## src/rtl/reg_write_arbiter_pkg.sv

```systemverilog
// Shared widths and requester indices for the register-bank write port.
package reg_write_arbiter_pkg;
   localparam int REG_ADDR_W = 6;
   localparam int REG_DATA_W = 32;
   localparam logic [REG_ADDR_W-1:0] REG_ZERO = 6'd0;

   localparam int REQ_ALU  = 0;
   localparam int REQ_LOAD = 1;
   localparam int REQ_LINK = 2;
endpackage

```

## src/rtl/reg_write_arbiter_rr_select.sv

```systemverilog
// Combinational round-robin pick: first set bit of elig scanning upward from
// rr_ptr and wrapping modulo N_REQ.
module rr_select #(
   parameter int N_REQ = 3,
   localparam int IDX_W = (N_REQ > 1) ? $clog2(N_REQ) : 1
) (
   input  logic [N_REQ-1:0] elig_i,
   input  logic [IDX_W-1:0] rr_ptr_i,
   output logic [IDX_W-1:0] winner_o,
   output logic             valid_o
);
   logic [IDX_W:0] idx;

   // Scan from the far end so the candidate closest to rr_ptr is assigned last.
   always_comb begin
      winner_o = '0;
      valid_o  = 1'b0;
      idx      = '0;
      for (int k = N_REQ - 1; k >= 0; k--) begin
         idx = {1'b0, rr_ptr_i} + (IDX_W + 1)'(k);
         if (idx >= (IDX_W + 1)'(N_REQ)) idx = idx - (IDX_W + 1)'(N_REQ);
         if (elig_i[idx[IDX_W-1:0]]) begin
            winner_o = idx[IDX_W-1:0];
            valid_o  = 1'b1;
         end
      end
   end
endmodule

```

## src/rtl/reg_write_arbiter.sv

```systemverilog
// Round-robin arbiter sharing the register bank write port; all bank-facing
// outputs are registered and writes to register 0 are suppressed.
module reg_write_arbiter
   import reg_write_arbiter_pkg::*;
#(
   parameter int N_REQ  = 3,
   parameter int ADDR_W = REG_ADDR_W,
   parameter int DATA_W = REG_DATA_W
) (
   input  logic                      clock,
   input  logic                      reset,
   input  logic [N_REQ-1:0]          req,
   input  logic [N_REQ*ADDR_W-1:0]   req_addr,
   input  logic [N_REQ*DATA_W-1:0]   req_data,
   input  logic                      stall,
   output logic [N_REQ-1:0]          gnt,
   output logic [ADDR_W-1:0]         Write_Register,
   output logic [DATA_W-1:0]         Write_Data,
   output logic                      Reg_Write,
   output logic                      drop_r0
);
   localparam int IDX_W = (N_REQ > 1) ? $clog2(N_REQ) : 1;

   logic [N_REQ-1:0]  gnt_q, gnt_d;
   logic [ADDR_W-1:0] wreg_q, wreg_d;
   logic [DATA_W-1:0] wdata_q, wdata_d;
   logic              we_q, we_d;
   logic              drop_q, drop_d;
   logic [IDX_W-1:0]  rr_ptr_q, rr_ptr_d;

   logic [N_REQ-1:0]  elig;
   logic [IDX_W-1:0]  win;
   logic              win_vld;
   logic [ADDR_W-1:0] win_addr;
   logic [DATA_W-1:0] win_data;

   // The requester granted last cycle is still withdrawing; keep it out.
   assign elig = req & ~gnt_q;

   rr_select #(.N_REQ(N_REQ)) u_sel (
      .elig_i   (elig),
      .rr_ptr_i (rr_ptr_q),
      .winner_o (win),
      .valid_o  (win_vld)
   );

   assign win_addr = req_addr[int'(win)*ADDR_W +: ADDR_W];
   assign win_data = req_data[int'(win)*DATA_W +: DATA_W];

   always_comb begin
      gnt_d    = '0;
      we_d     = 1'b0;
      drop_d   = 1'b0;
      wreg_d   = wreg_q;
      wdata_d  = wdata_q;
      rr_ptr_d = rr_ptr_q;
      if (!stall && win_vld) begin
         gnt_d[win] = 1'b1;
         wreg_d     = win_addr;
         wdata_d    = win_data;
         we_d       = (win_addr != ADDR_W'(REG_ZERO));
         drop_d     = (win_addr == ADDR_W'(REG_ZERO));
         rr_ptr_d   = (int'(win) == N_REQ - 1) ? '0 : win + IDX_W'(1);
      end
   end

   always_ff @(posedge clock or posedge reset) begin
      if (reset) begin
         gnt_q    <= '0;
         wreg_q   <= '0;
         wdata_q  <= '0;
         we_q     <= 1'b0;
         drop_q   <= 1'b0;
         rr_ptr_q <= '0;
      end else begin
         gnt_q    <= gnt_d;
         wreg_q   <= wreg_d;
         wdata_q  <= wdata_d;
         we_q     <= we_d;
         drop_q   <= drop_d;
         rr_ptr_q <= rr_ptr_d;
      end
   end

   assign gnt            = gnt_q;
   assign Write_Register = wreg_q;
   assign Write_Data     = wdata_q;
   assign Reg_Write      = we_q;
   assign drop_r0        = drop_q;
endmodule
```

## config.mk

```make
export PLATFORM = ihp-sg13g2
export DESIGN_NAME = reg_write_arbiter
export DESIGN_NICKNAME = d
export VERILOG_FILES = /design/src/rtl/reg_write_arbiter_pkg.sv /design/src/rtl/reg_write_arbiter_rr_select.sv /design/src/rtl/reg_write_arbiter.sv
export SDC_FILE = /design/constraint.sdc
export NUM_CORES = 1
export LEC_CHECK = 0
export ABC_AREA = 0
export BUFFER_PORTS_ARGS = -buffer_cell sg13g2_buf_2
export CAP_MARGIN = 20
export CORE_AREA = 18 18 143 115
export CTS_CLUSTER_DIAMETER = 200
export DETAILED_ROUTE_END_ITERATION = 16
export DIE_AREA = 0 0 161 133
export GPL_ROUTABILITY_DRIVEN = 0
export PLACE_DENSITY = 0.74
export SYNTH_ARGS = -nofsm -noshare
export SYNTH_HDL_FRONTEND = slang
export SYNTH_SLANG_ARGS = --single-unit
```

## constraint.sdc

```tcl
create_clock -name clock -period 2.2 [get_ports clock]
set_input_delay 0.33 -clock clock [delete_from_list [all_inputs] [get_ports clock]]
set_output_delay 0.33 -clock clock [all_outputs]
set_load 0.02 [all_outputs]
```

==> metrics.json, run 1 <==
{
  "outcome": "finished, final reports clean",
  "cts_setup_buffers": 0,
  "clkSlewWorstSetupHoldPaths_ns": 0.05,
  "holdPathEnd": "Write_Data[8]$_DFFE_PP0P_",
  "portBuffers": 162,
  "final_wirelength_um": 13280,
  "grt_remaining_overflow": 0,
  "cts.htree.levels": 3,
  "design.final.nets": 606,
  "fmax_mhz": 603.9,
  "clk_latency_ns": 0.23,
  "maxCapViolCount": 0,
  "rsz0062_at_grt": "false",
  "whs_path_depth": 2,
  "r2r_slack_ns": 0.54,
  "final.fill_count": 666,
  "tap_cells": 0,
  "design.die.area_mm2": 0.02141,
  "max-slew-margin-rel_pct": 85.42,
  "final_instance_count_excl_fillers": 487,
  "cts_hold_buffers": 0,
  "initial_utilization_pct": 43.78,
  "antenna_cells_inserted": 0,
  "critical-path-slowest-cell": "and2_1",
  "share_clk_of_total_power_pct": 12.9,
  "intPower_w": 0.001922,
  "post_route_cells_drive_above_1_share_pct": 42.71,
  "worst_ir_drop_vdd_mv": 5.208,
  "critical_path.endpoint_type": "register",
  "p_leak_nw": 360.7,
  "sw_frac_of_total_pct": 27.40,
  "post_drt_wl_per_cell_um": 27.27,
  "synth_top_area_share_pct": 42.86,
  "floorplan.die.width_um": 161,
  "first_global_vias": 2868,
  "synth_fp_nets": 418,
  "worst_setup_path_start_kind": "register",
  "tightest_slew_ns": 0.3655,
  "ctsResizeCount": 0,
  "clk_path_buf_depth": 2,
  "route.detailed.vias_per_inst": 5.499,
  "reg2reg_from": "rr_ptr_q[1]$_DFFE_PP0P_",
  "wire_length_of_the_first_global_routing_pass_um": 19430,
  "setup_tns_ns": 0,
  "largest_fanout_on_the_critical_path": 8,
  "mapped_cells": 298,
  "maximum_cell_stage_delay_along_the_critical_path_ns": 0.30,
  "clkSinkCount": 45,
  "synth_seq_cells": 45,
  "power_per_cell_area_mw_per_mm2": 398.2,
  "die_h_um": 133,
  "final.setup_skew_ns": 0.005972,
  "number_of_antenna_violations_at_the_first_check_in_global_routing": 0,
  "drv_fanout": 0,
  "final_count_of_hold_timing_violations": 0,
  "detailroute.via_count": 2678,
  "final-max-slew-violation-count": 0,
  "path_cells": "nor2b_1, a22oi_1, and2_1, buf_2, buf_2, mux2_1, a21oi_2, o21ai_1",
  "numPlacedInstances": 475,
  "data_arrival_time_of_the_critical_path_ns": 1.77,
  "fin_crit_ns": 1.656,
  "number_of_cell_rows": 25,
  "synth.avg_cell_area_um2": 17.26,
  "grt_util_all_layers_pct": 8.216,
  "hpwlAfterDp_um": 11350,
  "total_switching_power_w": 0.0007252,
  "critical_path_class": "reg -> reg",
  "setup-violations-final": 0,
  "ys_warn_count": 1,
  "dpl_cell_area_mm2": 0.006501,
  "first_pass_iters": 4,
  "grt_start_max_net_pins": 9,
  "mappedNetlistArea_mm2": 0.005144,
  "synth.top_cells.by_area": "dfrbpq_1, mux2_1, a21oi_2",
  "placeableCoreArea_mm2": 0.01175,
  "clk_root_buffer_cell": "buf_4",
  "route.antenna.remaining_nets": 0,
  "netlist.top_cell.by_area": "dfrbpq_1",
  "min_path_type": "reg -> reg",
  "ys_seq_area_share_pct": 42.86,
  "tritoncts_clock_tree": "done",
  "critPathMostFrequentCell": "buf_2",
  "r2r-end": "Write_Data[21]$_DFFE_PP0P_",
  "critical_path_required_ns": 2.31,
  "holdCritStartpoint": "Write_Data[8]$_DFFE_PP0P_",
  "timing.reg2reg.worst_path_depth": 8,
  "p_comb_share_pct": 32.8,
  "route.detailed.drc": 0,
  "share_seq_of_total_power_pct": 54.4,
  "gate_family_responsible_for_the_most_delay_along_the_worst_path": "simple AND/OR/NAND/NOR gates",
  "tritoncts.num_buffers": 9,
  "timing.critical_path.buf_inv": 2,
  "drt_iter0_drc": 138,
  "synth.distinct_cells": 30,
  "period_share_pct": 75.27,
  "syn_to_final_growth_pct": 29.24,
  "layout.cell_area.non_filler_mm2": 0.006648,
  "top_ports": 163
}
[cell usage after synthesis]
master	count
dfrbpq_1	45
nand2_1	38
o21ai_1	36
and2_1	33
mux2_1	30
a21oi_2	28
a21o_1	10
nand3_1	9
a21oi_1	8
nand2b_1	8
buf_4	6
nor2_1	6
buf_1	5
buf_8	4
inv_1	4
nand3b_1	4
buf_16	3
buf_2	3
mux2_2	3
nor2b_1	3
a22oi_1	2
and4_1	2
a221oi_1	1
and3_1	1
nand2b_2	1
nor2b_2	1
nor3_1	1
nor4_1	1
or2_1	1
xnor2_1	1
[metal layers]
metal   global-route usage (%)  share of wire, %  up-vias  routed length [µm]
Metal1                       -                 -     1439                   -
Metal2                   19.53                50     1195                6699
Metal3                   14.00                48       44                6352
Metal4                       0               1.7        0                 228
Metal5                       0                 0        -                   0
[logic make-up (layout without fill, tap and decap cells)]
group / after synthesis / after routing / share of synthesized area, %
and+or+nand+nor: 109 / 109 / 18.45
AOI/OAI and AO/OA: 85 / 85 / 18.83
DFF: 45 / 45 / 42.86
muxes: 33 / 33 / 11.75
buffers and inverters: 25 / 214 / 7.831
xor gates and xnor gates: 1 / 1 / 0.2822
[power by group through the flow]
stage / clock, W / sequential (W) / combinational (W)
final: 0.000341 / 0.00144 / 0.000867
after global routing: 0.000385 / 0.00145 / 0.000947
after CTS: 0.000353 / 0.00144 / 0.000877
after detailed placement: 0 / 0.00145 / 0.000878
after global placement: 0 / 0.00145 / 0.000859
after floorplan: 0 / 0.00155 / 0.000507
[how the worst max path moves through the flow]
| stage | start | to | slack (ns) | depth (start not counted) |
|---|---|---|---|---|
| after floorplan | reset | Reg_Write$_DFF_PP0_ | 0.88 | 1 |
| after global placement | req[0] | Write_Data[12]$_DFFE_PP0P_ | 0.44 | 9 |
| after detailed placement | req[0] | Write_Data[21]$_DFFE_PP0P_ | 0.36 | 9 |
| after CTS | rr_ptr_q[1]$_DFFE_PP0P_ | Write_Data[21]$_DFFE_PP0P_ | 0.54 | 8 |
| after global routing | rr_ptr_q[1]$_DFFE_PP0P_ | Write_Data[14]$_DFFE_PP0P_ | 0.42 | 8 |
| final | rr_ptr_q[1]$_DFFE_PP0P_ | Write_Data[21]$_DFFE_PP0P_ | 0.54 | 8 |
[stage by stage]
step                      worst slack [ns]  util, %  total power (W)  hold WS, ns
final                               0.5441    56.59         0.002647       0.2849
after global routing                0.4236    56.59         0.002786       0.2997
after CTS                           0.5395    56.59         0.002671       0.2879
after detailed placement            0.3632    55.34         0.002330       0.2750
after global placement              0.4355    55.34         0.002305       0.2708
after floorplan                     0.8766        -         0.002058       0.3197
[worst reg2reg max path, stage by stage, from the launching register on]
cell	delay, ns
dfrbpq_1	0.22
nor2b_1	0.11
a22oi_1	0.21
and2_1	0.30
buf_2	0.18
buf_2	0.17
mux2_1	0.20
a21oi_2	0.08
o21ai_1	0.06
[state kept, by name, indices dropped and copies added, names as in the netlist]
name,count
Write_Data,32
gnt,3
Write_Register,6
Reg_Write,1
drop_r0,1
rr_ptr_q,2
[cell usage in the layout (no fill, tap or decap), drive strengths merged]
cell	count
nor4	1
nand3b	4
buf	207
nand2	38
nand2b	9
mux2	33
inv	7
nor2b	4
dfrbpq	45
nor2	6
a21o	10
and4	2
a22oi	2
o21ai	36
and2	33
nor3	1
or2	1
a221oi	1
nand3	9
and3	1
a21oi	36
xnor2	1
[layout make-up]
cell class	count	area, µm²	share of cell area [%]
clock buffer	9	130.6	1.965
sequential	45	2205	33.16
timing repair buffer	198	1738	26.15
inverter	4	21.77	0.3275
multi-input combinational	228	2537	38.16
clock inverter	3	16.33	0.2456
(Power assumes the default switching activity.)
==> run 2: changes to the inputs <==
--- a/config.mk
+++ b/config.mk
@@ -8,10 +8,10 @@
 export ABC_AREA = 0
 export BUFFER_PORTS_ARGS = -buffer_cell sg13g2_buf_2
 export CAP_MARGIN = 20
-export CORE_AREA = 18 18 143 115
+export CORE_AREA = 18 18 146 117
 export CTS_CLUSTER_DIAMETER = 200
 export DETAILED_ROUTE_END_ITERATION = 16
-export DIE_AREA = 0 0 161 133
+export DIE_AREA = 0 0 164 135
 export GPL_ROUTABILITY_DRIVEN = 0
 export PLACE_DENSITY = 0.74
 export SYNTH_ARGS = -nofsm -noshare
==> constraint.sdc (replaced) <==
create_clock -name clock -period 1.3 [get_ports clock]
set_input_delay 0.195 -clock clock [delete_from_list [all_inputs] [get_ports clock]]
set_output_delay 0.195 -clock clock [all_outputs]
set_load 0.02 [all_outputs]
==> run 2 against run 1 <==
- non-clock buffer count is 28 higher
- cell area rose by 7.7%
- largest power group unchanged
- wire length rose by 2.8%
- sequential cell count unchanged
- combinational power increased by 100%
- clock power increased by 68%
- first-iteration DRC count is 35% lower
- hold slack got worse by 0.086 ns
- power grew 79%
- fmax increased by 28%
- final cell count up 5.7%
==> metrics.json, run 2 (synthesized netlist as in run 1, its figures left out) <==
{
  "outcome": "finished, final reports clean",
  "final.setup_skew_ns": 0.005511,
  "mostFrequentLayoutCells": "buf_2, dfrbpq_1, nand2_1, o21ai_1, buf_1",
  "power_per_cell_area_mw_per_mm2": 662.8,
  "tritoncts.num_buffers": 9,
  "leading_cell_type_in_the_layout_fill_and_taps_excluded": "buf_2",
  "first_global_vias": 3088,
  "portBuffers": 162,
  "post_drt_wl_per_cell_um": 26.51,
  "globalRoutemetal3Util_pct": 13.99,
  "final-max-slew-violation-count": 0,
  "route.detailed.vias_per_inst": 5.441,
  "sw_frac_of_total_pct": 27.10,
  "drt_iter0_drc": 90,
  "clkSlewWorstSetupHoldPaths_ns": 0.05,
  "design.die.area_mm2": 0.02214,
  "p_leak_nw": 358.6,
  "reg2reg_from": "rr_ptr_q[0]$_DFFE_PP0P_",
  "share_clk_of_total_power_pct": 12.0,
  "share_seq_of_total_power_pct": 51.3,
  "worst_setup_path_start_kind": "register",
  "final_count_of_hold_timing_violations": 0,
  "period_share_pct": 99.77,
  "tightest_slew_ns": 0.2280,
  "data_arrival_time_of_the_critical_path_ns": 1.42,
  "top_ports": 163,
  "cts_hold_buffers": 0,
  "largest_fanout_on_the_critical_path": 5,
  "grt_util_all_layers_pct": 8.111,
  "floorplan.die.width_um": 164,
  "fmax_mhz": 771.0,
  "dpl_cell_area_mm2": 0.006915,
  "rsz0062_at_grt": "true",
  "total_switching_power_w": 0.001286,
  "finish.utilization_pct": 59.34,
  "critical_path_required_ns": 1.42,
  "fin_crit_ns": 1.297,
  "design.final.nets": 634,
  "critical_path_class": "reg -> reg",
  "initial_utilization_pct": 42.63,
  "gr-max-usage-layer": "Metal2",
  "flip_flop_count_of_the_largest_register_all_copies_and_words_added": 32,
  "clk_latency_ns": 0.24,
  "die_h_um": 135,
  "critPathLaunch": "rr_ptr_q[0]$_DFFE_PP0P_",
  "hpwlAfterDp_um": 11700,
  "number_of_antenna_violations_at_the_first_check_in_global_routing": 0,
  "antenna_cells_inserted": 0,
  "layout.cell_area.non_filler_mm2": 0.007160,
  "drv_fanout": 0,
  "number_of_cell_rows": 25,
  "first_pass_iters": 4,
  "setup-violations-final": 0,
  "min_path_type": "in -> reg",
  "placeableCoreArea_mm2": 0.01207,
  "tritoncts_clock_tree": "done",
  "holdCritStartpoint": "req_data[65]",
  "maxCapViolCount": 0,
  "tap_cells": 0,
  "post_route_cells_drive_above_1_share_pct": 46.60,
  "critical_path.endpoint_type": "register",
  "wire_length_of_the_first_global_routing_pass_um": 20000,
  "clk_path_buf_depth": 2,
  "global_route.usage.metal2_pct": 19.00,
  "final_wirelength_um": 13650,
  "timing.reg2reg.worst_path_depth": 7,
  "grt_start_max_net_pins": 9,
  "cts.htree.levels": 3,
  "route.antenna.remaining_nets": 0,
  "max-slew-margin-rel_pct": 90.91,
  "clk_root_buffer_cell": "buf_4",
  "route.detailed.drc": 0,
  "worst_ir_drop_vdd_mv": 8.505,
  "intPower_w": 0.003459,
  "whs_path_depth": 4,
  "detailroute.via_count": 2802,
  "p_comb_share_pct": 36.6,
  "syn_to_final_growth_pct": 39.19,
  "clkSinkCount": 45,
  "metal4_routing_resource_usage_after_global_routing_pct": 0,
  "grt_remaining_overflow": 0
}
## run 2: cell types whose count changed in the layout (fill, tap and decap cells not counted), moves of 2 or more
cell and delta:
buf_1 +2, buf_2 +10, buf_8 +14, dfrbpq_1 -2
dfrbpq_2 +2
## run 2: critical path: stages, from the launching register on
cell and delay, ns:
dfrbpq_2 0.21, xnor2_1 0.13, a221oi_1 0.23, buf_2 0.16, nand2b_1 0.10, nand3_1 0.06, and4_1 0.17, and3_1 0.12
## run 2: worst paths after layout
check,end,slack [ns]
min,Write_Data[1]$_DFFE_PP0P_,0.20
max,drop_r0$_DFF_PP0_,0.003
max in group asynchronous,gnt[2]$_DFF_PP0_,0.66
min reg2reg,Write_Data[29]$_DFFE_PP0P_,0.29
min in group asynchronous,Write_Register[5]$_DFFE_PP0P_,0.30
max reg2reg,drop_r0$_DFF_PP0_,0.003
## run 2: layer usage
layer	vias up	routed length, µm	part of all wire [%]
Metal1	1492	-	-
Metal2	1274	7124	52
Metal5	-	3	0.022
Metal3	34	6422	47
Metal4	2	103	0.75
## run 2: per-stage QoR
stage	instances	TNS [ns]	hold WS (ns)	setup slack (ns)	power [W]
final	515	0	0.1989	0.002964	0.004746
after global routing	515	-0.7426	0.1835	-0.08411	0.004984
after global placement	499	0	0.2695	0.04318	0.004099
after CTS	511	0	0.1881	0.001628	0.004717
after floorplan	298	0	0.3197	0.08098	0.003483
after detailed placement	499	-0.1636	0.2762	-0.03427	0.004147
## run 2: final cells by class
cell class	instances	area [µm²]
clock buffers	9	130.6
clock inverters	3	16.33
fillers	667	4906
inverters	4	21.77
multi-input cells	228	2549
flip-flops and latches	45	2208
repair buffers	226	2234
## run 2: power by group through the flow
| stage | registers (W) | logic, W | clock network [W] |
|---|---|---|---|
| after global routing | 0.00246 | 0.00188 | 0.000645 |
| after floorplan | 0.00263 | 0.000858 | 0 |
| after CTS | 0.00243 | 0.00170 | 0.000587 |
| final | 0.00244 | 0.00174 | 0.000572 |
| after detailed placement | 0.00245 | 0.00169 | 0 |
| after global placement | 0.00244 | 0.00165 | 0 |
## run 2: what timing repair did
item	4_1_cts	5_1_grt
endpoints found under the setup margin	0	31
setup buffers	0	5
resized for setup	0	13
==> run 3: changes to the inputs <==
==> constraint.sdc (replaced) <==
create_clock -name clock -period 1.15 [get_ports clock]
set_input_delay 0.1725 -clock clock [delete_from_list [all_inputs] [get_ports clock]]
set_output_delay 0.1725 -clock clock [all_outputs]
set_load 0.02 [all_outputs]
==> run 3 against run 2 <==
- the flow now finishes with violations (setup timing)
- clock power rose by 14%
- setup slack got worse by 0.13 ns
- sequential power rose by 13%
- fmax rose by 1.9%
- global-route usage rose by 0.41 points
- first-iteration DRC count rose by 58%
- register-to-register slack got worse by 0.13 ns
- count of clock-buffer cells in the layout did not move
- die area did not move
- largest cell class is now non-clock buffers
==> metrics.json, run 3 (synthesized netlist as in run 1, its figures left out) <==
{
  "outcome": "finished, violations left",
  "violations_in_the_final_reports": "setup timing",
  "detailroute.via_count": 2838,
  "placeableCoreArea_mm2": 0.01207,
  "leading_cell_type_in_the_layout_fill_and_taps_excluded": "buf_2",
  "top_ports": 163,
  "critical_path_required_ns": 1.27,
  "p_leak_nw": 339.0,
  "grt_util_all_layers_pct": 8.521,
  "postLayoutSetupSlackWorst_ns": -0.1230,
  "cts.htree.levels": 3,
  "clk_path_buf_depth": 2,
  "clkSlewWorstSetupHoldPaths_ns": 0.05,
  "design.final.nets": 656,
  "critical_path.endpoint_type": "register",
  "route.metal3.wl_um": 6810,
  "post_drt_wl_per_cell_um": 26.47,
  "final.fill_count": 619,
  "tightest_slew_ns": 0.2176,
  "clk_latency_ns": 0.23,
  "final.setup_skew_ns": 0.008602,
  "portBuffers": 162,
  "clk_root_buffer_cell": "buf_4",
  "grt_start_max_net_pins": 9,
  "tap_cells": 0,
  "fmax_mhz": 785.5,
  "wire_length_of_the_first_global_routing_pass_um": 20880,
  "critical_path_class": "reg -> reg",
  "mostFrequentLayoutCells": "buf_2, dfrbpq_1, o21ai_1, nand2_1, buf_1",
  "route.antenna.remaining_nets": 0,
  "clkSinkCount": 45,
  "critical-path-slowest-cell": "a221oi_1",
  "drt_iter0_drc": 142,
  "min_path_type": "in -> reg",
  "hpwlAfterDp_um": 11940,
  "setup-violations-final": 40,
  "worst_ir_drop_vdd_mv": 18.91,
  "path_cells": "xnor2_1, a221oi_1, buf_2, nand2b_2, nand3_1, and4_1, and3_1",
  "first_global_vias": 3123,
  "floorplan.die.width_um": 164,
  "initial_utilization_pct": 42.63,
  "first_pass_iters": 4,
  "setup_tns_ns": -2.680,
  "worst_setup_path_start_kind": "register",
  "maximum_cell_stage_delay_along_the_critical_path_ns": 0.24,
  "placement.setup.worst_slack_ns": -0.1571,
  "die_h_um": 135,
  "tritoncts.num_buffers": 9,
  "largest_fanout_on_the_critical_path": 4,
  "max-slew-margin-rel_pct": 91.32,
  "final-max-slew-violation-count": 0,
  "drv_fanout": 0,
  "data_arrival_time_of_the_critical_path_ns": 1.39,
  "metal4_wirelength_um": 168,
  "maxCapViolCount": 0,
  "syn_to_final_growth_pct": 50.65,
  "period_share_pct": 110.7,
  "final_count_of_hold_timing_violations": 0,
  "rsz0062_at_grt": "true",
  "grt_remaining_overflow": 0,
  "number_of_cell_rows": 25,
  "power_per_cell_area_mw_per_mm2": 730.8,
  "number_of_antenna_violations_at_the_first_check_in_global_routing": 0,
  "antenna_cells_inserted": 0,
  "worst_hold_margin_ns": 0.1688,
  "final_wirelength_um": 14210,
  "tritoncts_clock_tree": "done",
  "fin_crit_ns": 1.273,
  "flip_flop_count_of_the_largest_register_all_copies_and_words_added": 32,
  "design.die.area_mm2": 0.02214,
  "route.detailed.drc": 0,
  "post_route_cells_drive_above_1_share_pct": 52.33,
  "wl_metal2_um": 7234,
  "route.detailed.vias_per_inst": 5.285,
  "cts_hold_buffers": 0
}
run 3: cell types whose count changed in the layout (fill, tap and decap cells not counted), moves of 2 or more:
cell / before / now
a21oi_1: 8 / 3
nand2_2: 0 / 3
nor2_2: 0 / 3
buf_2: 176 / 184
buf_4: 10 / 13
buf_8: 14 / 19
nor2_1: 6 / 3
dfrbpq_2: 2 / 4
buf_16: 1 / 7
nand2_1: 38 / 35
a21oi_2: 28 / 33
dfrbpq_1: 43 / 41
run 3: timing repair:
action / 4_1_cts / 5_1_grt
setup buffers: 7 / 5
setup endpoints to repair: 36 / 42
resized for setup: 17 / 29
pin swaps: 22 / 31
run 3: final timing paths:
kind / startpoint / endpoint / slack, ns / depth (start not counted)
max in group asynchronous: reset / Write_Data[11]$_DFFE_PP0P_ / 0.63 / 4
worst max-delay path: rr_ptr_q[0]$_DFFE_PP0P_ / drop_r0$_DFF_PP0_ / -0.12 / 7
worst min-delay path: stall / drop_r0$_DFF_PP0_ / 0.17 / 3
worst min register to register: Write_Data[18]$_DFFE_PP0P_ / Write_Data[18]$_DFFE_PP0P_ / 0.28 / 2
worst max register to register: rr_ptr_q[0]$_DFFE_PP0P_ / drop_r0$_DFF_PP0_ / -0.12 / 7
min in group asynchronous: reset / Write_Data[28]$_DFFE_PP0P_ / 0.22 / 2
run 3: area by class of cell:
type                            count  area, µm²  share of cell area [%]
Clock buffer                        9      130.6                   1.686
Clock inverter                      3      16.33                  0.2107
Multi-Input combinational cell    228       2627                   33.90
Inverter                            4      23.59                  0.3044
Timing Repair Buffer              248       2740                   35.35
Sequential cell                    45       2212                   28.54
run 3: worst max-delay path: cells and delay by family (launching register included):
| family | cells | cell delay, ns |
|---|---|---|
| AND/OR/NAND/NOR | 4 | 0.43 |
| flip-flops | 1 | 0.20 |
| buffers and inverters | 1 | 0.17 |
| AO/OA/AOI/OAI | 1 | 0.24 |
| XOR/XNOR | 1 | 0.11 |
run 3: where the power goes:
part	internal, W	switching, W	total, W
Clock	0.000296	0.000354	0.000650
Sequential	0.00262	0.000131	0.00275
Combinational	0.00122	0.00104	0.00226
Total	0.00414	0.00152	0.00566
run 3: layer usage:
layer,GRT usage (%),part of all wire (%),vias up
Metal1,-,-,1539
Metal2,19.96,51,1262
Metal4,0,1.2,0
Metal3,14.69,48,37
Metal5,0,0,-
run 3: stage by stage:
stage / instance area, µm² / utilization (%) / power, W / cells
floorplan: 5160 / - / 0.003945 / 298
global placement: 7205 / 59.71 / 0.004749 / 515
global route: 7749 / 64.23 / 0.005953 / 537
CTS: 7555 / 62.62 / 0.005584 / 534
finish: 7749 / 64.23 / 0.005663 / 537
detailed placement: 7205 / 59.71 / 0.004795 / 515
